$ cat src/rtl/mpi_send_arbiter_if.sv
// Requester, sender and credit signals of the MPI send arbiter.
// The arbiter connects through the slave modport; requesters and the sender use master.
interface mpi_send_arbiter_if #(
  parameter int NUM_REQ = 4,
  parameter int DATA_W  = 64,
  parameter int DEST_W  = 32
);
  localparam int SRC_W = $clog2(NUM_REQ);

  logic [NUM_REQ-1:0]        req_valid;
  logic [NUM_REQ*DATA_W-1:0] req_data;
  logic [NUM_REQ*DEST_W-1:0] req_dest;
  logic [NUM_REQ-1:0]        req_yumi;
  logic                      out_valid;
  logic [DATA_W-1:0]         out_data;
  logic [DEST_W-1:0]         out_dest;
  logic [SRC_W-1:0]          out_src;
  logic                      out_yumi;
  logic                      credit_return;
  logic [7:0]                credit_count;
  logic                      credit_overflow;

  modport master (
    output req_valid, req_data, req_dest, out_yumi, credit_return,
    input  req_yumi, out_valid, out_data, out_dest, out_src, credit_count, credit_overflow
  );

  modport slave (
    input  req_valid, req_data, req_dest, out_yumi, credit_return,
    output req_yumi, out_valid, out_data, out_dest, out_src, credit_count, credit_overflow
  );
endinterface

$ cat src/rtl/mpi_send_arbiter.sv
// Round-robin, credit-gated arbiter that shares one MPI sender channel
// between NUM_REQ requesters through a single output holding register.
module mpi_send_arbiter #(
  parameter int NUM_REQ = 4,
  parameter int DATA_W  = 64,
  parameter int DEST_W  = 32,
  parameter int CREDITS = 4
) (
  input  logic                clk,
  input  logic                rst_n,
  mpi_send_arbiter_if.slave   bus
);
  localparam int              SRC_W      = $clog2(NUM_REQ);
  localparam logic [7:0]      CREDIT_MAX = 8'(CREDITS);
  localparam logic [SRC_W:0]  NUM_REQ_W  = (SRC_W+1)'(NUM_REQ);
  localparam logic [SRC_W-1:0] LAST_IDX  = SRC_W'(NUM_REQ-1);

  typedef enum logic {ST_IDLE, ST_HOLD} state_t;

  state_t              r_state;
  logic                r_valid;
  logic [DATA_W-1:0]   r_data;
  logic [DEST_W-1:0]   r_dest;
  logic [SRC_W-1:0]    r_src;
  logic [SRC_W-1:0]    r_ptr;
  logic [7:0]          r_credit;
  logic                r_overflow;

  logic                w_can_capture;
  logic                w_found;
  logic                w_capture;
  logic [SRC_W-1:0]    w_grant;
  logic [SRC_W:0]      w_sum;
  logic [NUM_REQ-1:0]  w_yumi;

  // Gated by rst_n so no requester is acknowledged while reset is held.
  assign w_can_capture = rst_n && (r_credit != 8'd0) &&
                         ((r_state == ST_IDLE) || bus.out_yumi);

  always_comb begin
    w_found = 1'b0;
    w_grant = '0;
    w_sum   = '0;
    for (int k = 0; k < NUM_REQ; k++) begin
      w_sum = {1'b0, r_ptr} + (SRC_W+1)'(k);
      if (w_sum >= NUM_REQ_W) w_sum = w_sum - NUM_REQ_W;
      if (!w_found && bus.req_valid[w_sum[SRC_W-1:0]]) begin
        w_found = 1'b1;
        w_grant = w_sum[SRC_W-1:0];
      end
    end
  end

  assign w_capture = w_can_capture && w_found;

  always_comb begin
    w_yumi = '0;
    if (w_capture) w_yumi[w_grant] = 1'b1;
  end

  always_ff @(posedge clk or negedge rst_n) begin
    if (!rst_n) begin
      r_state    <= ST_IDLE;
      r_valid    <= 1'b0;
      r_data     <= '0;
      r_dest     <= '0;
      r_src      <= '0;
      r_ptr      <= '0;
      r_credit   <= CREDIT_MAX;
      r_overflow <= 1'b0;
    end else begin
      if (w_capture) begin
        r_state <= ST_HOLD;
        r_valid <= 1'b1;
        r_data  <= bus.req_data[w_grant*DATA_W +: DATA_W];
        r_dest  <= bus.req_dest[w_grant*DEST_W +: DEST_W];
        r_src   <= w_grant;
        r_ptr   <= (w_grant == LAST_IDX) ? '0 : w_grant + 1'b1;
      end else if ((r_state == ST_HOLD) && bus.out_yumi) begin
        r_state <= ST_IDLE;
        r_valid <= 1'b0;
      end

      // A return arriving when the counter is already full is saturated and flagged.
      case ({w_capture, bus.credit_return})
        2'b10:   r_credit <= r_credit - 8'd1;
        2'b01: begin
          if (r_credit == CREDIT_MAX) r_overflow <= 1'b1;
          else                        r_credit   <= r_credit + 8'd1;
        end
        default: r_credit <= r_credit;
      endcase
    end
  end

  assign bus.req_yumi        = w_yumi;
  assign bus.out_valid       = r_valid;
  assign bus.out_data        = r_data;
  assign bus.out_dest        = r_dest;
  assign bus.out_src         = r_src;
  assign bus.credit_count    = r_credit;
  assign bus.credit_overflow = r_overflow;
endmodule

$ cat src/flat_wrapper.sv
// flat-port wrapper written by rule: the top's interface ports become plain ports
module mpi_send_arbiter_flat 
#(
  parameter int NUM_REQ = 4,
  parameter int DATA_W  = 64,
  parameter int DEST_W  = 32,
  parameter int CREDITS = 4
)
  (clk, rst_n, bus_req_valid, bus_req_data, bus_req_dest, bus_out_yumi, bus_credit_return, bus_req_yumi, bus_out_valid, bus_out_data, bus_out_dest, bus_out_src, bus_credit_count, bus_credit_overflow);
  mpi_send_arbiter_if #(.NUM_REQ(NUM_REQ), .DATA_W(DATA_W), .DEST_W(DEST_W)) bus_i ();
  input  logic clk;
  input  logic rst_n;
  input wire logic [$bits(bus_i.req_valid)-1:0] bus_req_valid;
  input wire logic [$bits(bus_i.req_data)-1:0] bus_req_data;
  input wire logic [$bits(bus_i.req_dest)-1:0] bus_req_dest;
  input wire logic [$bits(bus_i.out_yumi)-1:0] bus_out_yumi;
  input wire logic [$bits(bus_i.credit_return)-1:0] bus_credit_return;
  output wire logic [$bits(bus_i.req_yumi)-1:0] bus_req_yumi;
  output wire logic [$bits(bus_i.out_valid)-1:0] bus_out_valid;
  output wire logic [$bits(bus_i.out_data)-1:0] bus_out_data;
  output wire logic [$bits(bus_i.out_dest)-1:0] bus_out_dest;
  output wire logic [$bits(bus_i.out_src)-1:0] bus_out_src;
  output wire logic [$bits(bus_i.credit_count)-1:0] bus_credit_count;
  output wire logic [$bits(bus_i.credit_overflow)-1:0] bus_credit_overflow;
  assign bus_i.req_valid = bus_req_valid;
  assign bus_i.req_data = bus_req_data;
  assign bus_i.req_dest = bus_req_dest;
  assign bus_i.out_yumi = bus_out_yumi;
  assign bus_i.credit_return = bus_credit_return;
  assign bus_req_yumi = bus_i.req_yumi;
  assign bus_out_valid = bus_i.out_valid;
  assign bus_out_data = bus_i.out_data;
  assign bus_out_dest = bus_i.out_dest;
  assign bus_out_src = bus_i.out_src;
  assign bus_credit_count = bus_i.credit_count;
  assign bus_credit_overflow = bus_i.credit_overflow;
  mpi_send_arbiter #(.NUM_REQ(NUM_REQ), .DATA_W(DATA_W), .DEST_W(DEST_W), .CREDITS(CREDITS)) u_core (.clk(clk), .rst_n(rst_n), .bus(bus_i));
endmodule
$ cat config.mk
export PLATFORM = asap7
export DESIGN_NAME = mpi_send_arbiter_flat
export DESIGN_NICKNAME = d
export VERILOG_FILES = /design/src/rtl/mpi_send_arbiter_if.sv /design/src/rtl/mpi_send_arbiter.sv /design/src/flat_wrapper.sv
export SDC_FILE = /design/constraint.sdc
export NUM_CORES = 1
export LEC_CHECK = 0
export BUFFER_PORTS_ARGS = -buffer_cell BUFx3_ASAP7_75t_R
export CORE_MARGIN = 1.5
export CORE_UTILIZATION = 44
export CORNER = WC
export CTS_BUF_LIST = BUFx8_ASAP7_75t_R
export CTS_CLUSTER_DIAMETER = 10
export DETAILED_ROUTE_END_ITERATION = 10
export GPL_ROUTABILITY_DRIVEN = 0
export GPL_TIMING_DRIVEN = 0
export PLACE_DENSITY = 0.8
export SETUP_SLACK_MARGIN = 40.0
export SLEW_MARGIN = 20
export SYNTH_ARGS = -nofsm -noshare
export SYNTH_HDL_FRONTEND = slang
export SYNTH_SLANG_ARGS = --single-unit
$ cat constraint.sdc
# times in ps, capacitances in fF
create_clock -name clk -period 530 [get_ports clk]
set_input_delay 106 -clock clk [delete_from_list [all_inputs] [get_ports clk]]
set_output_delay 106 -clock clk [all_outputs]
set_load 0.5 [all_outputs]
==> flow_summary.toml, run 1 <==
[detailed_routing]
dr_wl_m3_mm = 2.024
wl_m4_um = 944
ant_nets = 0
vias_per_cell = 7.338
vias = 12328
wire_per_inst_um = 2.902
drc_errors = 0
drt_iter0_markers = 298
wirelength_mm = 4.876
first_pass_iters = 4
m2Wirelength_mm = 1.450

[finish]
nNetsFinal = 1948
fill_cells = 1473
layout-drive-gt1-share = 0.7006
area_delta_synth_final_pct = 53.95
multi_input_area_um2 = 65.92
regArea_um2 = 41.70
num_antenna_cells = 0
fin_util = 0.6908

[placed_design]
post-dp-hpwl_mm = 3.926
pre_cts_slack_ps = -124.6
io_buffer_count = 503

[pwr]
irDropWorstVdd_v = 0.004804
p_leak_nw = 2313
pwr_density_cell_nw_per_um2 = 7861

[cts]
tritoncts = "built"
clock_latency_ps = 82
hold_buffers = 0
cts.sinks = 110
cts_buffer_depth = 2
path_clk_slew_ps = 35
cts_made_buffers = 9
clockRootBuffer = "BUFx8"
htreeDepth = 3

[worst_setup_path]
worstPathMaxFanout = 3
cp.arrival_ps = 481
worst_setup_path_start_kind = "flop"
worstPathRequired_ps = 424
cp-end-kind = "primary output"
critPathKind = "reg2out"
r2r_cells = 10

[die]
dieArea_um2 = 380.1
core.rowCount = 60
die_h_um = 19.50
die_x_um = 19.50
start_util = 0.4487
io_pins = 504
core_um2 = 266.8

[logic_synthesis]
yosys.cell_count.top_type = "AND2x2"
synthSimpleGateAreaFrac = 0.1399
synth_flop_cell = "DFFASRHQNx1"
synthCells = 887
synth.area.top_cells = "DFFASRHQNx1 35%, AND2x2 11%, AO222x2 11%, OA211x2 7.2%, AO21x1 7.2%"
synth_fa_ha_area_frac = 0.001705
synth.distinct_cells = 34
synth-seq-area-share = 0.3483
ys_warn_count = 1
synth_area_leader_cell = "DFFASRHQNx1"
synth_compound_area_frac = 0.3920
synth-seq-cells = 110
synth_area_per_cell_um2 = 0.1350
synth_comb_area_leader = "compound AO/OA/AOI/OAI gates"
synth_common_cells = "148 x AND2x2, 115 x INVx1, 110 x DFFASRHQNx1"
synth_xor_area_frac = 0.01206
synth_top_area_frac = 0.3483
postSynth.asyncResetShare = 1.000
synth_area_um2 = 119.7

[global_route]
grt_max_degree = 45
grt_pass1_wl_mm = 6.918
grt_pass1_vias = 11345
grt_use_total = 0.1470
gr-total-overflow = 0

[timing]
hold_viol = 0
holdWs_ps = 8.389
worst_slack_ps = -57.47
worstMarginPinSlew_ps = 99.98
fmax_ghz = 1.702
drv_slew = 0
fin_crit_ps = 587.5
setup_violations = 44
clock_skew_ps = 7.795
setup_tns_ps = -578.5
relSlewSlack = 0.6876
rsz0062_at_grt = "true"
period_share = 1.108

[hold_path]
min_path_type = "in2async"

[outcome]
violations = "setup timing"
status = "finished, violations left"

[run]
drv_cap = 0
[registers in the layout (all words and copies together) (netlist names)]
| signal | cells |
|---|---|
| u_core.r_ptr | 2 |
| u_core.bus.credit_overflow | 1 |
| u_core.bus.credit_count | 8 |
| u_core.bus.out_data | 64 |
| u_core.bus.out_dest | 32 |
| u_core.bus.out_src | 2 |
| u_core.bus.out_valid | 1 |
[power breakdown]
part           internal [mW]  switching (mW)  leakage [nW]
logic                  0.581           0.384          2010
clock network         0.0555          0.0700          42.0
registers              0.326          0.0304           256
[per-layer routing]
layer,GRT usage,vias to the layer above
M1,-,4428
M2,0.2898,6350
M3,0.2610,1244
M4,0.1020,304
M5,0.08121,2
M6,0,0
M7,0,-
[layout make-up]
| class | instances | area share |
|---|---|---|
| multi-input combinational | 573 | 0.3576 |
| tap | 120 | 0.01898 |
| clock buffer | 10 | 0.009492 |
| timing repair buffer | 548 | 0.2706 |
| clock inverter | 6 | 0.004113 |
| sequential | 110 | 0.2262 |
| inverter | 115 | 0.02737 |
| buffer | 88 | 0.05948 |
| tie | 110 | 0.02610 |
[worst max-delay path, stage by stage, from the launching register on]
cell and delay (ps):
DFFASRHQNx1 100, BUFx3 36, NAND2x1 10, OA211x2 60
BUFx6f 31, OAI21x1 36, AND3x1 53, BUFx6f 30
BUFx12f 23, BUFx6f 20
[path summary, 6_finish.rpt]
check | slack (ps) | from | to
max | -57 | u_core.r_ptr[0] | bus_req_yumi[0]
min | 8 | rst_n | u_core.bus.out_data[24]
max reg2reg | -15 | u_core.r_ptr[0] | u_core.bus.out_data[1]
min reg2reg | 88 | u_core.bus.out_valid | u_core.bus.out_valid
max in group asynchronous | 381 | rst_n | u_core.bus.out_dest[24]
min in group clk | 30 | bus_out_yumi | u_core.bus.out_valid
[per-stage QoR]
stage,power [mW],instance area [um^2],std cells
2_1_floorplan,0.9410,124.6,996
3_3_place_gp,1.225,172.1,1619
3_5_place_dp,1.232,173.0,1621
4_1_cts,1.429,182.7,1674
5_1_grt,1.498,184.3,1680
6_report,1.449,184.3,1680
[layout by cell type, fill, tap and decap left out, drive strengths merged, types with 2 or more instances in the layout]
cell	n
TIEHI	110
OR4	3
AO222	72
OAI21	3
DFFASRHQN	110
NOR3	2
OA211	74
AND5	3
AND4	7
AO21	137
XNOR2	9
INV	120
AND2	149
OR5	2
AND3	8
BUF	646
OA21	66
AO211	24
OR2	2
NAND2	5
[cell families after synthesis]
kind of cell	count (synthesis)
AO/OA/AOI/OAI	379
other	1
XOR/XNOR	9
flip-flops	110
AND/OR/NAND/NOR	184
buffers and inverters	203
adder cells (fa/ha/maj)	1
[timing repair]
item | 4_1_cts | 5_1_grt
hold endpoints to repair | 0 | 0
pin swaps | 18 | 4
gates cloned | 3 | 2
resized for setup | 105 | 29
setup endpoints to repair | 107 | 107
setup buffers | 34 | 4
Power figures use the tool's default switching activity.
==> run 2: changes to the inputs <==
- CORE_MARGIN: 1.5 -> default
- SLEW_MARGIN: 20 -> default
==> run 2 against run 1 <==
  * The flow still finishes with violations (setup timing)
  * Utilization decreased by 0.58 points
  * Sequential cell count unchanged
  * Sequential share of layout area grew 0.27 points
  * Via count shrank 1.1%
  * Cell count fell by 0.24%
  * Worst hold slack better by 4.2 ps
  * Non-clock buffer count is 4 lower
  * Clock skew is 0.84 ps lower
==> flow_summary.toml, run 2 (synthesis gave the netlist of run 1 again) <==
[outcome]
status = "finished, violations left"
violations = "setup timing"

[detailed_routing]
vias_per_cell = 7.277
drc_errors = 0
ant_nets = 0
vias = 12196
wire_per_inst_um = 2.721
first_pass_iters = 4
drt_iter0_markers = 221
wirelength_mm = 4.560

[worst_setup_path]
crit_chain = "BUFx3 -> INVx2 -> AND4x1 -> OR3x1 -> AND3x1 -> BUFx6f -> BUFx12f -> BUFx6f"
cp.buffers_inverters = 5
worstPathRequired_ps = 424
cp-end-kind = "primary output"
crit_family = "simple AND/OR/NAND/NOR gates"
cpPeakStageDelay_ps = 116
cp.arrival_ps = 464
worst_setup_path_start_kind = "flop"
reg2reg_setup_slack_ps = -15
cpMostUsedCell = "BUFx6f"
cp_slowest_cell = "DFFASRHQNx1"
worstPathMaxFanout = 4
critPathKind = "reg2out"

[run]
drv_cap = 0

[finish]
area_delta_synth_final_pct = 52.14
largest_reg_flops = 64
layout_commonest_cell = "BUFx3"
fill_cells = 1486
layout-drive-gt1-share = 0.6999
fin_util = 0.6850
num_antenna_cells = 0
mostFrequentLayoutCells = "518 x BUFx3, 140 x AND2x2, 114 x INVx1, 110 x DFFASRHQNx1, 110 x TIEHIx1"
nNetsFinal = 1944

[die]
core.rowCount = 60
core_um2 = 265.9
start_util = 0.4502
dieArea_um2 = 342.1
die_x_um = 18.50
io_pins = 504
die_h_um = 18.50

[timing]
clock_skew_ps = 6.956
relSlewSlack = 0.5825
holdWs_ps = 12.61
setup_tns_ps = -453.1
setup_violations = 35
rsz0062_at_grt = "true"
drv_slew = 0
worstMarginPinSlew_ps = 133.6
period_share = 1.076
fmax_ghz = 1.754
fin_crit_ps = 570.1
worst_slack_ps = -40.13
hold_viol = 0

[placed_design]
pre_cts_slack_ps = -141.6
io_buffer_count = 503
post-dp-hpwl_mm = 3.701

[pwr]
pwr_density_cell_nw_per_um2 = 7795
p_leak_nw = 2250
irDropWorstVdd_v = 0.004412

[cts]
cts_made_buffers = 9
cts_buffer_depth = 2
clockRootBuffer = "BUFx8"
clock_latency_ps = 82
htreeDepth = 3
tritoncts = "built"
cts.sinks = 110
path_clk_slew_ps = 32
hold_buffers = 0

[global_route]
grt_pass1_wl_mm = 6.599
grt_use_total = 0.1558
gr-total-overflow = 0
grt_max_degree = 42
grt_pass1_vias = 11518

[hold_path]
min_path_type = "in2async"
run 2: power by group:
| group | switching [mW] | internal [mW] | total [mW] |
|---|---|---|---|
| combinational | 0.375 | 0.555 | 0.932 |
| sequential | 0.0304 | 0.326 | 0.357 |
| clock | 0.0710 | 0.0599 | 0.131 |
run 2: per-stage QoR:
step                cell area [um^2]  instances  total power [mW]
floorplan                      124.6        996            0.9410
global placement               172.1       1619             1.222
detailed placement             172.7       1621             1.230
CTS                            180.8       1675             1.404
global route                   182.2       1676             1.466
finish                         182.2       1676             1.420
run 2: layout make-up:
class / instances / area, um^2 / area share
clock inverter: 5 / 0.6998 / 0.003842
timing repair buffer: 544 / 48.52 / 0.2664
tie: 110 / 4.811 / 0.02641
multi-input combinational: 573 / 66.19 / 0.3634
inverter: 115 / 5.045 / 0.02769
tap: 120 / 3.499 / 0.01921
buffer: 88 / 9.769 / 0.05363
clock buffer: 11 / 1.925 / 0.01057
sequential: 110 / 41.70 / 0.2289
run 2: path summary, 6_finish.rpt:
path	from	end	cells past startpoint
max in group asynchronous	rst_n	u_core.bus.out_dest[12]	3
max	u_core.r_ptr[0]	bus_req_yumi[0]	8
min	rst_n	u_core.bus.credit_count[5]	1
min in group clk	bus_out_yumi	u_core.bus.out_valid	2
max reg2reg	u_core.r_ptr[1]	u_core.bus.out_data[54]	9
min reg2reg	u_core.bus.out_dest[8]	u_core.bus.out_dest[8]	2
run 2: timing repair:
| item | 4_1_cts | 5_1_grt |
|---|---|---|
| pin swaps | 21 | 24 |
| setup endpoints to repair | 111 | 107 |
| gates resized for setup | 78 | 24 |
| gates cloned | 1 | 0 |
| setup buffers | 37 | 1 |
run 2: per-layer routing:
metal | vias up | wire length, um | track usage
M1 | 4420 | - | -
M6 | 0 | 0 | 0
M5 | 0 | 387 | 0.07787
M3 | 1207 | 1961 | 0.2868
M4 | 297 | 818 | 0.09433
M2 | 6272 | 1392 | 0.3153
M7 | - | 0 | 0
run 2: worst reg2reg max path, stage by stage, from the launching register on:
cell	delay, ps
DFFASRHQNx1	115
BUFx3	44
AO221x1	53
OR3x1	59
AND3x1	35
BUFx6f	28
BUFx2	55
BUFx12f	46
AO222x2	64
AO21x2	41
==> run 3: changes to the inputs <==
- CELL_PAD_IN_SITES_DETAIL_PLACEMENT: default -> 0
- CELL_PAD_IN_SITES_GLOBAL_PLACEMENT: default -> 1
- CORE_UTILIZATION: 44 -> 32
- PLACE_DENSITY: 0.8 -> 0.79
==> run 3 against run 2 <==
  * The run still ends with setup timing unresolved
  * Cell area rose by 1.2%
  * Global-route usage down 3.0 points
  * Worst hold slack better by 15 ps
  * Power rose by 1.3%
  * Sequential power is essentially flat
  * Non-clock buffer count up 10
  * Critical path type unchanged
  * Largest cell class unchanged
==> flow_summary.toml, run 3 (synthesis gave the netlist of run 1 again) <==
[timing]
setup_violations = 38
period_share = 1.094
worst_slack_ps = -49.87
setup_tns_ps = -534.7
fmax_ghz = 1.725
fin_crit_ps = 579.9
rsz0062_at_grt = "true"
holdWs_ps = 27.71
hold_viol = 0
clock_skew_ps = 5.617
worstMarginPinSlew_ps = 107.3
relSlewSlack = 0.6647
drv_slew = 0

[global_route]
grt_pass1_vias = 11542
grt_use_total = 0.1257
grt_pass1_wl_mm = 6.980
gr-total-overflow = 0
grt_max_degree = 45

[finish]
mostFrequentLayoutCells = "516 x BUFx3, 147 x AND2x2, 114 x INVx1, 110 x DFFASRHQNx1, 110 x TIEHIx1"
largest_reg_flops = 64
fin_util = 0.4988
layout-drive-gt1-share = 0.7027
nNetsFinal = 1954
num_antenna_cells = 0
layout_commonest_cell = "BUFx3"
area_delta_synth_final_pct = 53.97
final_cells = 1706

[cts]
clockRootBuffer = "BUFx8"
tritoncts = "built"
clock_latency_ps = 83
cts.sinks = 110
path_clk_slew_ps = 30
cts_buffer_depth = 2
cts_made_buffers = 9
htreeDepth = 3

[worst_setup_path]
critPathKind = "reg2out"
rr_startpoint = "u_core.r_ptr[0]"
r2r_end = "u_core.bus.out_data[51]"
worstPathRequired_ps = 424
r2r_cells = 10
cp.arrival_ps = 474
cp.buffers_inverters = 3
crit_family = "simple AND/OR/NAND/NOR gates"
worst_setup_path_start_kind = "flop"
cp-end-kind = "primary output"
crit_chain = "AND3x1 -> AO221x1 -> OR3x1 -> AND3x1 -> BUFx6f -> BUFx12f -> BUFx6f"
cp_slowest_cell = "DFFASRHQNx1"
cpPeakStageDelay_ps = 117
worstPathMaxFanout = 5
reg2reg_setup_slack_ps = -17

[pwr]
p_leak_nw = 2297
irDropWorstVdd_v = 0.002203
pwr_density_cell_nw_per_um2 = 7806

[detailed_routing]
wirelength_mm = 4.872
wire_per_inst_um = 2.856
drt_iter0_markers = 176
first_pass_iters = 4
ant_nets = 0
drc_errors = 0
vias = 12104
vias_per_cell = 7.095

[die]
io_pins = 504
core_um2 = 369.6
die_h_um = 21.34
dieArea_um2 = 455.5
core.rowCount = 71
die_x_um = 21.34
start_util = 0.3240

[run]
drv_cap = 0

[placed_design]
post-dp-hpwl_mm = 3.878
dp_cells = 1643
io_buffer_count = 503

[outcome]
status = "finished, violations left"
violations = "setup timing"

[hold_path]
min_path_type = "in2async"
## run 3: cell count changes in the layout (fill, tap and decap cells not counted), moves of 3 or more
cell / delta
AND2x2: +7
AND2x4: -7
BUFx16f: -3
BUFx2: -12
BUFx4f: +7
BUFx6f: +16
BUFx8: -3
INVx2: +3
## run 3: worst max path at each step
stage,from,end,slack (ps),cells after the start
2_1_floorplan,bus_req_valid[1],u_core.bus.credit_count[6],-28,10
3_3_place_gp,rst_n,u_core.bus.credit_count[6],-296,10
3_5_place_dp,rst_n,u_core.bus.credit_count[6],-83,10
4_1_cts,u_core.r_ptr[0],bus_req_yumi[0],-56,7
5_1_grt,u_core.r_ptr[0],bus_req_yumi[0],-68,7
6_report,u_core.r_ptr[0],bus_req_yumi[0],-50,7
## run 3: worst reg2reg max path: cells and delay by family, from the launching register on
family,cells,stage delay (ps)
buf+inv,4,125
simple gates,3,133
flops,1,117
compound gates,3,166
## run 3: metal layers
metal,share of wire,track usage,wire length (um)
M7,0,0,0
M6,0,0,0
M5,0.077,0.06056,375
M4,0.15,0.07394,747
M3,0.42,0.2260,2051
M2,0.35,0.2635,1697
## run 3: area by class of cell
class | count | area, um^2
Fill cell | 2093 | 185.2
Multi-Input combinational cell | 573 | 65.97
Timing Repair Buffer | 554 | 49.76
Sequential cell | 110 | 41.70
Buffer | 88 | 11.01
Inverter | 115 | 5.045
Tie cell | 110 | 4.811
Tap cell | 142 | 4.141
Clock buffer | 9 | 1.575
Clock inverter | 5 | 0.3353
## run 3: timing repair
action / CTS / global route
setup buffers: 31 / 13
pin swaps: 14 / 13
hold buffers: 0 / 0
setup endpoints to repair: 108 / 109
resized for setup: 110 / 44
cloned: 2 / 3
## run 3: per-stage QoR
stage	setup WS [ps]	power, mW	instance area, um^2
after floorplan	-28.11	0.9410	124.6
after global placement	-296.3	1.232	172.7
after detailed placement	-83.10	1.238	173.6
after CTS	-55.54	1.412	181.3
after global routing	-67.73	1.493	184.4
final	-49.87	1.439	184.4
## run 3: power by group
group          switching (mW)  internal, mW
clock network          0.0684        0.0479
logic                   0.384         0.580
registers              0.0303         0.326
total                   0.482         0.955
